$ cat config.mk
export PLATFORM = asap7
export DESIGN_NAME = movement_controller
export DESIGN_NICKNAME = d
export VERILOG_FILES = /design/src/rtl/movement_controller.sv
export SDC_FILE = /design/constraint.sdc
export NUM_CORES = 1
export LEC_CHECK = 0
export BUFFER_PORTS_ARGS = -buffer_cell BUFx2_ASAP7_75t_R
export CAP_MARGIN = 20
export CORE_MARGIN = 1
export CORE_UTILIZATION = 58
export CORNER = TC
export DETAILED_ROUTE_END_ITERATION = 8
export PLACE_DENSITY_LB_ADDON = 0.12
export RECOVER_POWER = 100
export SLEW_MARGIN = 20
export SYNTH_ARGS = -nofsm -noshare
export SYNTH_HDL_FRONTEND = slang
export SYNTH_SLANG_ARGS = --single-unit
$ cat constraint.sdc
# times in ps, capacitances in fF
create_clock -name clk -period 310 [get_ports clk]
set_input_delay 62 -clock clk [delete_from_list [all_inputs] [get_ports clk]]
set_output_delay 62 -clock clk [all_outputs]
set_load 0.5 [all_outputs]
$ cat src/rtl/movement_controller.sv
// rtl/movement_controller.sv - grid movement sequencer around the combinational collision detector
module movement_controller #(
    parameter int START_X         = 1,
    parameter int START_Y         = 1,
    parameter int EXIT_X          = 18,
    parameter int EXIT_Y          = 13,
    parameter int SETTLE_CYCLES   = 2,
    parameter int COOLDOWN_CYCLES = 12500000,
    parameter int CD_W            = 24
) (
    input  logic            clk,
    input  logic            resetn,
    input  logic            move_req,
    input  logic [2:0]      move_dir,
    input  logic [4:0]      det_new_x,
    input  logic [4:0]      det_new_y,
    output logic [4:0]      det_x,
    output logic [4:0]      det_y,
    output logic [2:0]      det_move,
    output logic [1:0]      det_map,
    output logic [4:0]      pos_x,
    output logic [4:0]      pos_y,
    output logic [1:0]      map_sel,
    output logic            move_ack,
    output logic            moved,
    output logic            blocked,
    output logic            map_changed,
    output logic            busy
);

    localparam logic [1:0] ST_IDLE     = 2'd0;
    localparam logic [1:0] ST_QUERY    = 2'd1;
    localparam logic [1:0] ST_COMMIT   = 2'd2;
    localparam logic [1:0] ST_COOLDOWN = 2'd3;

    localparam logic [4:0]      START_X5    = 5'(START_X);
    localparam logic [4:0]      START_Y5    = 5'(START_Y);
    localparam logic [4:0]      EXIT_X5     = 5'(EXIT_X);
    localparam logic [4:0]      EXIT_Y5     = 5'(EXIT_Y);
    localparam logic [3:0]      SETTLE_LOAD = 4'(SETTLE_CYCLES - 1);
    localparam logic [CD_W-1:0] CD_LOAD     = CD_W'(COOLDOWN_CYCLES - 1);

    logic [1:0]      state;
    logic [3:0]      settle_cnt;
    logic [CD_W-1:0] cd_cnt;
    logic            dir_valid;
    logic            at_exit;
    logic            pos_differs;

    always_comb begin
        dir_valid = 1'b0;
        case (move_dir)
            3'b100, 3'b001, 3'b010, 3'b011: dir_valid = 1'b1;
            default:                        dir_valid = 1'b0;
        endcase
    end

    assign at_exit     = (det_new_x == EXIT_X5) && (det_new_y == EXIT_Y5);
    assign pos_differs = (det_new_x != pos_x) || (det_new_y != pos_y);

    // The detector is purely combinational, so it always sees the committed position.
    assign det_x   = pos_x;
    assign det_y   = pos_y;
    assign det_map = map_sel;
    assign busy    = (state != ST_IDLE);

    always_ff @(posedge clk or negedge resetn) begin
        if (!resetn) begin
            state       <= ST_IDLE;
            settle_cnt  <= '0;
            cd_cnt      <= '0;
            det_move    <= 3'b000;
            pos_x       <= START_X5;
            pos_y       <= START_Y5;
            map_sel     <= 2'd0;
            move_ack    <= 1'b0;
            moved       <= 1'b0;
            blocked     <= 1'b0;
            map_changed <= 1'b0;
        end else begin
            move_ack    <= 1'b0;
            moved       <= 1'b0;
            blocked     <= 1'b0;
            map_changed <= 1'b0;
            case (state)
                ST_IDLE: begin
                    if (move_req && dir_valid) begin
                        det_move   <= move_dir;
                        move_ack   <= 1'b1;
                        settle_cnt <= SETTLE_LOAD;
                        state      <= ST_QUERY;
                    end
                end
                ST_QUERY: begin
                    if (settle_cnt == 4'd0) begin
                        state <= ST_COMMIT;
                    end else begin
                        settle_cnt <= settle_cnt - 4'd1;
                    end
                end
                ST_COMMIT: begin
                    det_move <= 3'b000;
                    cd_cnt   <= CD_LOAD;
                    state    <= ST_COOLDOWN;
                    // Exit takes priority: the player is respawned on the next map.
                    if (at_exit) begin
                        pos_x       <= START_X5;
                        pos_y       <= START_Y5;
                        map_sel     <= map_sel + 2'd1;
                        map_changed <= 1'b1;
                        moved       <= 1'b1;
                    end else if (pos_differs) begin
                        pos_x <= det_new_x;
                        pos_y <= det_new_y;
                        moved <= 1'b1;
                    end else begin
                        blocked <= 1'b1;
                    end
                end
                ST_COOLDOWN: begin
                    if (cd_cnt == '0) begin
                        state <= ST_IDLE;
                    end else begin
                        cd_cnt <= cd_cnt - 1'b1;
                    end
                end
                default: state <= ST_IDLE;
            endcase
        end
    end

endmodule

# Yosys cells after proc, flatten, opt, wreduce, memory -nomap -nowiden
# Index checks and enable logic that the tools add are counted.
[op_classes]
n_reduce_logical = 18
eq_ne = 16
addsub = 3
mux = 26
[ops]
columns = ["operator", "n"]
rows = [
  ["24-bit one-hot mux with 2 select lines", 1],
  ["24-bit logical NOT", 1],
  ["24-bit two-way mux", 1],
  ["24-bit by 1-bit subtractor with 24-bit output (second input constant)", 1],
  ["5-bit two-way mux", 4],
  ["1-bit two-way mux", 11],
  ["2-bit != test (second input constant)", 5],
  ["5-bit != test", 2],
  ["2-bit nonzero test", 5],
  ["4-bit two-way mux", 2],
  ["2-bit one-hot mux with 4 select lines", 1],
  ["4-bit one-hot mux with 2 select lines", 1],
  ["2-bit AND reduction", 4],
  ["3-bit by 2-bit == test with 1-bit output (second input constant)", 2],
  ["2-bit two-way mux", 3],
  ["3-bit one-hot mux with 2 select lines", 1],
  ["3-bit AND reduction", 2],
  ["5-bit by 4-bit == test with 1-bit output (second input constant)", 1],
  ["5-bit == test (second input constant)", 1],
  ["2-bit == test (second input constant)", 2],
  ["4-bit logical NOT", 1],
  ["4-bit OR reduction", 1],
  ["4-bit by 1-bit subtractor with 4-bit output (second input constant)", 1],
  ["3-bit by 1-bit == test with 1-bit output (second input constant)", 1],
  ["other kinds (7)", 8],
]
[totals]
output_inout_bits = 32
in_bits = 16
ff_bits = 49

# Longest topological paths before layout
# Gate-level depths: netlist of the first run.
[depth]
depth_word = 6
mapped_depth = 8
mapped_depth_nobuf = 5

# Least setup slack after synthesis of the first run
# Ideal clock, no wire load.
[synth_timing]
kind = "reg-to-reg"
start = "reg cd_cnt[1]"
end = "reg cd_cnt[17]"
setup_ps = 8.7
period_less_slack_ps = 277.2
arrival_time_ps = 268.5
t_required_ps = 301.3
stages_incl_launch_ff = 9
path_slack_ps = 32.8
cell_sequence = "DFFASRHQNx1 > AND4x1 > BUFx3 > AND4x1 > BUFx6f > AO31x2 > BUFx6f > OA21x2 > NOR2x2"
[synth_between]
elab_chain_len = 3
[synth_rtl]
columns = ["item", "line_no", "rtl"]
rows = [
  ["from (decl)", "45", "logic [CD_W-1:0] cd_cnt;"],
  ["from (signal assigned)", "124", "cd_cnt <= cd_cnt - 1'b1;"],
  ["24-bit by 1-bit subtractor with 24-bit output / 24-bit logical NOT (equally long branches)", "124, 121", ""],
  ["24-bit two-way mux / 2-bit != test (equally long branches)", "--", ""],
  ["24-bit one-hot mux with 2 select lines / 2-bit AND reduction (equally long branches)", "--", ""],
]
# Parallel ways exist; a longest one is shown, timed or not. The select of a mux whose other input is x is not followed.
# A chain may end at the register's enable or synchronous reset.

# Final worst setup path of the first run
[layout_timing]
start = "reg cd_cnt[2]"
end = "reg cd_cnt[21]"
# The elaborated chain is that of the path after synthesis.

==> results of run 1 <==
-- worst max path at each step --
stage	endpoint	slack [ps]	cells past startpoint
floorplan	cd_cnt[17]	33	8
finish	cd_cnt[21]	20	6
global placement	det_y[0]	14	6
global route	busy	13	3
CTS	cd_cnt[21]	20	6
detailed placement	det_y[4]	10	6
-- routing by layer --
layer,vias to the layer above,share of wire
M1,1173,-
M2,1670,0.35
M3,168,0.52
M4,33,0.092
M5,0,0.034
M6,0,0
M7,-,0
-- area by class of cell --
type | instances | area [sq um] | share of cell area
tie cells | 49 | 2.14 | 0.0421
repair buffers | 67 | 5.18 | 0.102
inverters | 40 | 1.75 | 0.0343
well taps | 62 | 1.81 | 0.0355
multi-input cells | 186 | 20.7 | 0.405
clock buffers | 8 | 0.846 | 0.0166
flip-flops and latches | 49 | 18.6 | 0.365
-- flip-flops by register name (all words and copies together) (netlist names) --
name and flops:
moved 1, det_move 3, det_x 5, state 2
det_map 2, cd_cnt 24, move_ack 1, det_y 5
map_changed 1, blocked 1, settle_cnt 4
-- cell usage after synthesis (6+ instances only) --
cell type	count
AOI21x1	16
AND2x2	10
DFFASRHQNx1	49
BUFx2	19
AND4x1	16
OR3x1	7
OA21x2	23
NAND2x1	15
XOR2x2	11
INVx1	40
AND3x1	21
AO21x1	22
AO211x2	6
-- per-stage QoR --
stage | hold WS, ps | cell area [sq um] | std cells
after floorplan | 35.3 | 45.3 | 349
after global placement | 60.8 | 50.3 | 453
after detailed placement | 62.1 | 50.3 | 453
after CTS | 14.0 | 51.1 | 461
after global routing | 11.6 | 51.0 | 461
final | 10.5 | 51.0 | 461
-- critical path, stage by stage, from the launching register on --
cell         delay [ps]
DFFASRHQNx1          77
AND4x1               47
BUFx3                30
AND4x1               40
AND3x1               34
OA21x2               24
AO21x1               18
-- cell families (layout without fill, tap and decap cells) --
logic type                count (synthesis)  in the layout  synth area share
other                                     1             49           0.00101
AOI/OAI and AO/OA                        88             88             0.244
xor gates and xnor gates                 14             14            0.0520
buffers and inverters                    65            115            0.0901
and+or+nand+nor                          84             84             0.182
DFF                                      49             49             0.430
-- where the power goes --
group / switching (mW) / internal, mW / total [mW]
combinational: 0.266 / 0.256 / 0.522
sequential: 0.0579 / 0.275 / 0.333
clock: 0.0588 / 0.0466 / 0.105
==> results.md, run 1 <==
- Status: completed
- Critical path endpoint category: flop
- Async SR Flop Fraction: 1.00
- Post-route ant nets: 0
- Clock latency on the worst-skew pair: 58 ps
- M2 Use GR: 0.201
- H-tree depth: 2
- Crit Path Class: flop to flop
- R2R depth: 6
- Grt peak-use layer: M2
- Area grow syn2layout: 18.0%
- WL M2: ~280 um
- Util after Layout: 0.709
- Relative slew margins: 0.605
- M4 WL: roughly 74 um
- Period utilization: 0.935
- Critical Path Fanout Max: 7
- CP Launch Point: cd_cnt[2]
- CTS Buf Count: 5
- Yosys top cell by area: DFFASRHQNx1
- IO buf count: 47
- Worst slew pin tran: ~130 ps
- Vias in the first global route: approximately 2,900
- Commonest non-fill, non-tap cell in the layout: BUFx2
- Longest Clk Path Bufs: 2
- Final setup fails: 0
- GR Util All Layers: 0.0911
- Final WS setup: about 20 ps
- R2R Path Start: cd_cnt[2]
- Drt wl/cell: ~1.7 um
- Residual DRC: 0
- Highest clock rate: approximately 3500 MHz
- M4 GRT Util: 0.0283
- Post-synthesis cell area: between 40 and 50 sq um
- Netlist cell types: 34
- Clk sinks: 49
- FF-to-FF setup slack: between 20 and 25 ps
- Req. time, crit path: 351 ps
- Final Wtd Congestion: approximately 0.55
- Leak: ~38 nW
- RSZ-0062 raised after global routing: no
- IO Count: 48
- Initial DRT Pass Iterations: 4
- Clock transition at path regs: between 40 and 50 ps
- Peak VDD IR: 5.80 mV
- Ranking of synthesized cells by area: DFFASRHQNx1, OA21x2, AO21x1
- Rows: 31
- Post-Synthesis Cells: approximately 300
- Hold_buf cts: 0
- Total Power: 0.961 mW
- Clock Skews: approximately 7.5 ps
- Pwr/cell area: ~19,000 nW/um^2
- Post-layout min period: approximately 290 ps
- Share of cells above drive strength 1: 0.338
- Warnings, synthesis: 1
- Synth Flop Type: DFFASRHQNx1
- Seq/Total Area, Yosys: 0.430
- Synth top area share: 0.430
- Die area: about 110 sq um
- Worst Path Arrival: roughly 330 ps
- M3 WL: approximately 420 um
- CTS tree: built
- DR iter-0 viols: 91
- Max-slew violations: 0
- Syn Area/Cell: between 0.1 and 0.15 sq um
- RR Endpoint: cd_cnt[21]
- Core ar.: approximately 72 sq um
- Starting Density: 0.601
- Detailed Place HPWL: a little over 600 um
- Setup crit start kind: flop
- Total grt overflow: 0
- Net count reported at finish: between 400 and 500
- Height of the chip: 10.6 um
- Root buffer cell: BUFx2
- Hold Fails Final Rpt: 0
- Most frequent cells in the layout: BUFx2, DFFASRHQNx1, TIEHIx1, INVx1, OA21x2
- Diodes inserted: 0
- WL final: ~810 um
- Largest net degree at the start of global routing: 26
- Via count: between 3,000 and 4,000
- Yosys reg bits: between 40 and 50
- Vias per cell: between 6 and 7
- Setup TNS: 0 ps
- GRT M3 Usage: 0.189
- Number of fill cells: around 380
- Min-Delay Path Class: primary input to asynchronous set/reset pin
- First-pass GRT wire length: between 1000 and 1500 um
- Post-cts resize count: 0
- DP Worst Slack: roughly 10 ps
- Post-CTS Setup Repair Bufs: 0
- Max Cap Viol: 0
- Die Wd: roughly 11 um
(Power assumes the default switching activity.)
==> inputs of run 2 (changes only) <==
CORE_UTILIZATION = 59   (was 58)
CTS_BUF_LIST = BUFx2_ASAP7_75t_R BUFx4_ASAP7_75t_R BUFx8_ASAP7_75t_R   (was not set)
==> run 2 against run 1 <==
  * Maximum frequency is 0.40% lower
  * Clock skew is 1.2 ps lower
  * Via count is 2.4% higher
  * Utilization is 0.45 points higher
  * First-iteration DRC count is 19% lower
  * Critical path type unchanged
  * Largest power group unchanged
==> results.md, run 2 (same netlist as run 1, synthesis figures left out) <==
- Status: completed (unchanged)
- Post-route ant nets: 0 (unchanged)
- Slowest Stage Delay on Critical Path: 79 ps (was 77 ps)
- Rows: 31 (unchanged)
- Initial DRT Pass Iterations: 4 (unchanged)
- CP Cell Sequence: AND4x1, AND4x1, BUFx2, NAND2x1, OA21x2, AO21x1 (was AND4x1, BUFx3, AND4x1, AND3x1, OA21x2, AO21x1)
- IO Count: 48 (unchanged)
- Most Frequent Cell on Critical Path: AND4x1 (unchanged)
- Setup TNS: 0 ps (unchanged)
- DR iter-0 viols: 74 (was 91)
- RR Endpoint: cd_cnt[11] (was cd_cnt[21])
- Net count reported at finish: 415 (was 414)
- H-tree depth: 2 (unchanged)
- Hold Fails Final Rpt: 0 (unchanged)
- CTS Buf Count: 5 (unchanged)
- R2R depth: 6 (unchanged)
- Footprint of the multi-input gates: 20.7 sq um (unchanged)
- Post-layout min period: 291 ps (was 290 ps)
- GR Util All Layers: 0.0886 (was 0.0911)
- Longest Clk Path Bufs: 2 (unchanged)
- Worst slew pin tran: 139 ps (was 127 ps)
- Req. time, crit path: 364 ps (was 351 ps)
- Relative slew margins: 0.565 (was 0.605)
- Post-CTS Setup Repair Bufs: 0 (unchanged)
- Leak: 37.5 nW (was 38.1 nW)
- Max FFs per register: 24 (unchanged)
- Max Cap Viol: 0 (unchanged)
- Area grow syn2layout: 17.3% (was 18.0%)
- Root buffer cell: BUFx2 (unchanged)
- Design area: 50.6 sq um (was 51.0 sq um)
- First-pass GRT wire length: 1300 um (was 1320 um)
- Vias in the first global route: 2,986 (was 2,868)
- Detailed Place HPWL: 620 um (was 617 um)
- Hold WS: 15.9 ps (was 10.5 ps)
- CP max stage cell: DFFASRHQNx1 (unchanged)
- Period utilization: 0.938 (was 0.935)
- Peak VDD IR: 4.78 mV (was 5.80 mV)
- Hold_buf cts: 0 (unchanged)
- Placed inst area: 50.3 sq um (about the same)
- Max-slew violations: 0 (unchanged)
- Setup crit start kind: flop (unchanged)
- Clk sinks: 49 (unchanged)
- Total Power: 0.932 mW (was 0.961 mW)
- Commonest non-fill, non-tap cell in the layout: BUFx2 (unchanged)
- Min-Delay Path Class: primary input to asynchronous set/reset pin (unchanged)
- Reg with most FFs: cd_cnt (unchanged)
- CP endpoint: cd_cnt[11] (was cd_cnt[21])
- Core ar.: 71.0 sq um (was 71.9 sq um)
- Critical path endpoint category: flop (unchanged)
- Crit Path Class: flop to flop (unchanged)
- IO buf count: 47 (unchanged)
- CP Launch Point: cd_cnt[8] (was cd_cnt[2])
- Share of cells above drive strength 1: 0.338 (unchanged)
- Height of the chip: 10.6 um (about the same)
- Largest net degree at the start of global routing: 31 (was 26)
- FF-to-FF setup slack: 19 ps (was 20 ps)
- Die area: 111 sq um (was 113 sq um)
- Clock transition at path regs: 43 ps (was 46 ps)
- Cell family with most CP delay: simple AND/OR/NAND/NOR gates (unchanged)
- WL final: 781 um (was 805 um)
- Worst Path Arrival: 345 ps (was 330 ps)
- Post-cts resize count: 0 (unchanged)
- Most frequent cells in the layout: BUFx2, DFFASRHQNx1, TIEHIx1, INVx1, OA21x2 (unchanged)
- Vias per cell: 6.76 (was 6.60)
- Clock Skews: 6.23 ps (was 7.46 ps)
- Pwr/cell area: 18,400 nW/um^2 (was 18,900 nW/um^2)
- Die Wd: 10.6 um (about the same)
- Highest clock rate: 3440 MHz (was 3450 MHz)
- CTS tree: built (unchanged)
- Drt wl/cell: 1.69 um (was 1.75 um)
- Critical Path Stages: 6 (unchanged)
- Final setup fails: 0 (unchanged)
- Residual DRC: 0 (unchanged)
- Via count: 3,117 (was 3,044)
- Number of fill cells: 423 (was 381)
- Clock latency on the worst-skew pair: 57 ps (was 58 ps)
- Final Wtd Congestion: 0.541 (was 0.547)
- Buffer and inverter count on the worst path: 1 (unchanged)
- R2R Path Start: cd_cnt[8] (was cd_cnt[2])
- Starting Density: 0.609 (was 0.601)
- Diodes inserted: 0 (unchanged)
- Critical Path Fanout Max: 6 (was 7)
- Register area: 18.6 sq um (unchanged)
- Total grt overflow: 0 (unchanged)
- RSZ-0062 raised after global routing: no (unchanged)
-- run 2: cell types whose count changed in the layout (fill, tap and decap cells not counted), sizes merged --
| cell | change |
|---|---|
| BUF | -2 |
| INV | +2 |
-- run 2: final cells by class --
type / count / share of cell area
Clock buffer: 5 / 0.00720
Clock inverter: 2 / 0.00259
Inverter: 40 / 0.0346
Multi-Input combinational cell: 186 / 0.408
Sequential cell: 49 / 0.367
Tap cell: 62 / 0.0357
Tie cell: 49 / 0.0423
Timing Repair Buffer: 68 / 0.103
-- run 2: per-stage QoR --
stage / setup slack (ps) / std cells / utilization
global route: 12.6 / 461 / 0.714
global placement: 22.2 / 454 / 0.708
CTS: 26.5 / 461 / 0.715
detailed placement: 18.3 / 454 / 0.708
floorplan: 32.8 / 349 / -
finish: 19.1 / 461 / 0.714
-- run 2: power by group --
group	internal (mW)	switching [mW]
sequential	0.275	0.0585
combinational	0.256	0.266
clock	0.0189	0.0568
-- run 2: worst min path at each step --
stage,start,end,cells past startpoint
2_1_floorplan,resetn,det_x[0],0
3_3_place_gp,settle_cnt[3],settle_cnt[3],1
3_5_place_dp,settle_cnt[3],settle_cnt[3],1
4_1_cts,resetn,settle_cnt[2],1
5_1_grt,resetn,settle_cnt[2],1
6_report,resetn,settle_cnt[2],1
-- run 2: per-layer routing --
layer	vias up	global-route usage	routed length, um
M1	1174	-	-
M2	1699	0.189	266
M3	211	0.191	409
M4	33	0.0296	81
M5	0	0.0205	23
M6	0	0	0
M7	-	0	0
==> inputs of run 3 (changes only) <==
CORE_UTILIZATION = 54   (was 59)
REMOVE_ABC_BUFFERS = 1   (was not set)
clock period = 235 ps   (was 310 ps; I/O delays follow)
==> run 3 against run 2 <==
  * The flow now finishes with violations (negative setup slack)
  * Die area increased by 7.5%
  * Critical path type unchanged
  * Utilization is 4.6 points higher
  * Routed wire length is 16% higher
  * Via count grew 10%
  * Final cell count up 17%
  * Global-route usage grew 0.17 points
  * Setup slack lost 55 ps
  * Worst hold slack got worse by 14 ps
  * Clock power grew 55%
  * Total power up 54%
  * Critical path depth did not move
  * Sequential share of layout area decreased by 4.9 points
==> results.md, run 3 (same netlist as run 1, synthesis figures left out) <==
- Design area: 58.5 sq um (was 50.6 sq um)
- CTS Buf Count: 5 (unchanged)
- Initial DRT Pass Iterations: 3 (was 4)
- Leak: 52.9 nW (was 37.5 nW)
- M3 WL: 484 um (was 409 um)
- Share of cells above drive strength 1: 0.458 (was 0.338)
- Max-slew violations: 0 (unchanged)
- Number of fill cells: 394 (was 423)
- Reg with most FFs: cd_cnt (unchanged)
- Post-layout min period: 271 ps (was 291 ps)
- Drt wl/cell: 1.69 um (about the same)
- Total grt overflow: 0 (unchanged)
- WL final: 907 um (was 781 um)
- Util after Layout: 0.760 (was 0.714)
- First-pass GRT wire length: 1430 um (was 1300 um)
- Via count: 3,441 (was 3,117)
- Setup TNS: -937 ps (was 0 ps)
- Status: complete, but fails checks (was completed)
- IO buf count: 47 (unchanged)
- Final setup fails: 40 (was 0)
- Clk sinks: 49 (unchanged)
- Placed inst area: 55.0 sq um (was 50.3 sq um)
- Height of the chip: 10.9 um (was 10.6 um)
- RR Endpoint: det_x[0] (was cd_cnt[11])
- GR Util All Layers: 0.0903 (was 0.0886)
- Residual DRC: 0 (unchanged)
- Period utilization: 1.15 (was 0.938)
- Clock latency on the worst-skew pair: 61 ps (was 57 ps)
- R2R Path Start: det_x[3] (was cd_cnt[8])
- Peak VDD IR: 7.82 mV (was 4.78 mV)
- DR iter-0 viols: 68 (was 74)
- Footprint of the multi-input gates: 21.3 sq um (was 20.7 sq um)
- DP Worst Slack: -39.6 ps (was 18.3 ps)
- Max FFs per register: 24 (unchanged)
- Worst slew pin tran: 94.1 ps (was 139 ps)
- Die Wd: 10.9 um (was 10.6 um)
- Diodes inserted: 0 (unchanged)
- Hold Fails Final Rpt: 0 (unchanged)
- Req. time, crit path: 279 ps (was 364 ps)
- Commonest non-fill, non-tap cell in the layout: BUFx3 (was BUFx2)
- Total Power: 1.44 mW (was 0.932 mW)
- Pwr/cell area: 24,600 nW/um^2 (was 18,400 nW/um^2)
- Most frequent cells in the layout: BUFx3, BUFx2, DFFASRHQNx1, TIEHIx1, INVx1 (was BUFx2, DFFASRHQNx1, TIEHIx1, INVx1, OA21x2)
- H-tree depth: 2 (unchanged)
- Setup crit start kind: flop (unchanged)
- Area grow syn2layout: 35.5% (was 17.3%)
- CP max stage cell: DFFASRHQNx1 (unchanged)
- Largest net degree at the start of global routing: 21 (was 31)
- Max Cap Viol: 0 (unchanged)
- Register area: 18.6 sq um (unchanged)
- Post-route ant nets: 0 (unchanged)
- Worst Hold Launch: move_dir[1]
- Die area: 120 sq um (was 111 sq um)
- Failing checks: negative setup slack
- Crit Path Class: flop to flop (unchanged)
- Final non-filler cell total: 538 (was 461)
- FF-to-FF setup slack: -36 ps (was 19 ps)
- Hold depth: 2
- Starting Density: 0.561 (was 0.609)
- Vias per cell: 6.40 (was 6.76)
- Longest Clk Path Bufs: 2 (unchanged)
- Detailed Place HPWL: 677 um (was 620 um)
- CP Cell Sequence: XOR2x2, AND4x1, OA211x2, BUFx6f, AO211x2, OA21x2 (was AND4x1, AND4x1, BUFx2, NAND2x1, OA21x2, AO21x1)
- WL M2: 314 um (was 266 um)
- Final WS setup: -35.6 ps (was 19.1 ps)
- Placed insts: 507 (was 454)
- Critical Path Fanout Max: 5 (was 6)
- Final Wtd Congestion: 0.562 (was 0.541)
- CTS tree: built (unchanged)
- Root buffer cell: BUFx2 (unchanged)
- Worst Path Arrival: 314 ps (was 345 ps)
- Hold WS: 1.99 ps (was 15.9 ps)
- Relative slew margins: 0.706 (was 0.565)
- Min-Delay Path Class: primary input to flop (was primary input to asynchronous set/reset pin)
- Rows: 32 (was 31)
- R2R depth: 6 (unchanged)
- Clock transition at path regs: 53 ps (was 43 ps)
- M4 WL: 88 um (was 81 um)
- Clock Skews: 9.17 ps (was 6.23 ps)
- IO Count: 48 (unchanged)
- Critical path endpoint category: flop (unchanged)
- Vias in the first global route: 3,223 (was 2,986)
- Hold path endpoint: det_move[1]
- RSZ-0062 raised after global routing: yes (was no)
- Slowest Stage Delay on Critical Path: 74 ps (was 79 ps)
- Core ar.: 77.0 sq um (was 71.0 sq um)
- Net count reported at finish: 489 (was 415)
- Highest clock rate: 3700 MHz (was 3440 MHz)
-- run 3: critical path: cells and delay by family, from the launching register on --
| family | cells | cell delay [ps] |
|---|---|---|
| simple gates | 1 | 30 |
| buf+inv | 1 | 23 |
| compound gates | 3 | 87 |
| xor+xnor | 1 | 38 |
| flops | 1 | 74 |
-- run 3: final cells by class --
| cell class | count | area share |
|---|---|---|
| clock buffers | 5 | 0.00623 |
| repair buffers | 141 | 0.209 |
| clock inverters | 3 | 0.00449 |
| flip-flops and latches | 49 | 0.317 |
| tie cells | 49 | 0.0366 |
| multi-input cells | 187 | 0.364 |
| well taps | 64 | 0.0319 |
| inverters | 40 | 0.0299 |
-- run 3: report_power, final --
group	switching (mW)	internal, mW
sequential	0.0597	0.363
combinational	0.416	0.480
clock	0.0885	0.0288
-- run 3: metal layers --
| metal | vias to the layer above | share of wire | track usage |
|---|---|---|---|
| M4 | 29 | 0.097 | 0.0289 |
| M6 | 0 | 0 | 0 |
| M7 | - | 0 | 0 |
| M3 | 201 | 0.53 | 0.197 |
| M5 | 0 | 0.022 | 0.0214 |
| M1 | 1326 | - | - |
| M2 | 1885 | 0.35 | 0.190 |
-- run 3: how the worst max path moves through the flow --
stage,start,cells past startpoint,to
5_1_grt,cd_cnt[13],6,cd_cnt[8]
4_1_cts,cd_cnt[13],5,cd_cnt[8]
2_1_floorplan,cd_cnt[1],5,cd_cnt[7]
3_3_place_gp,cd_cnt[12],6,cd_cnt[8]
6_report,det_x[3],6,det_x[0]
3_5_place_dp,cd_cnt[12],6,cd_cnt[8]
-- run 3: timing repair --
item,4_1_cts,5_1_grt
pin swaps,25,23
setup buffers,11,10
endpoints found under the setup margin,38,40
hold endpoints to repair,15,0
resized for setup,10,6
gates cloned,0,1
hold buffers,1,0
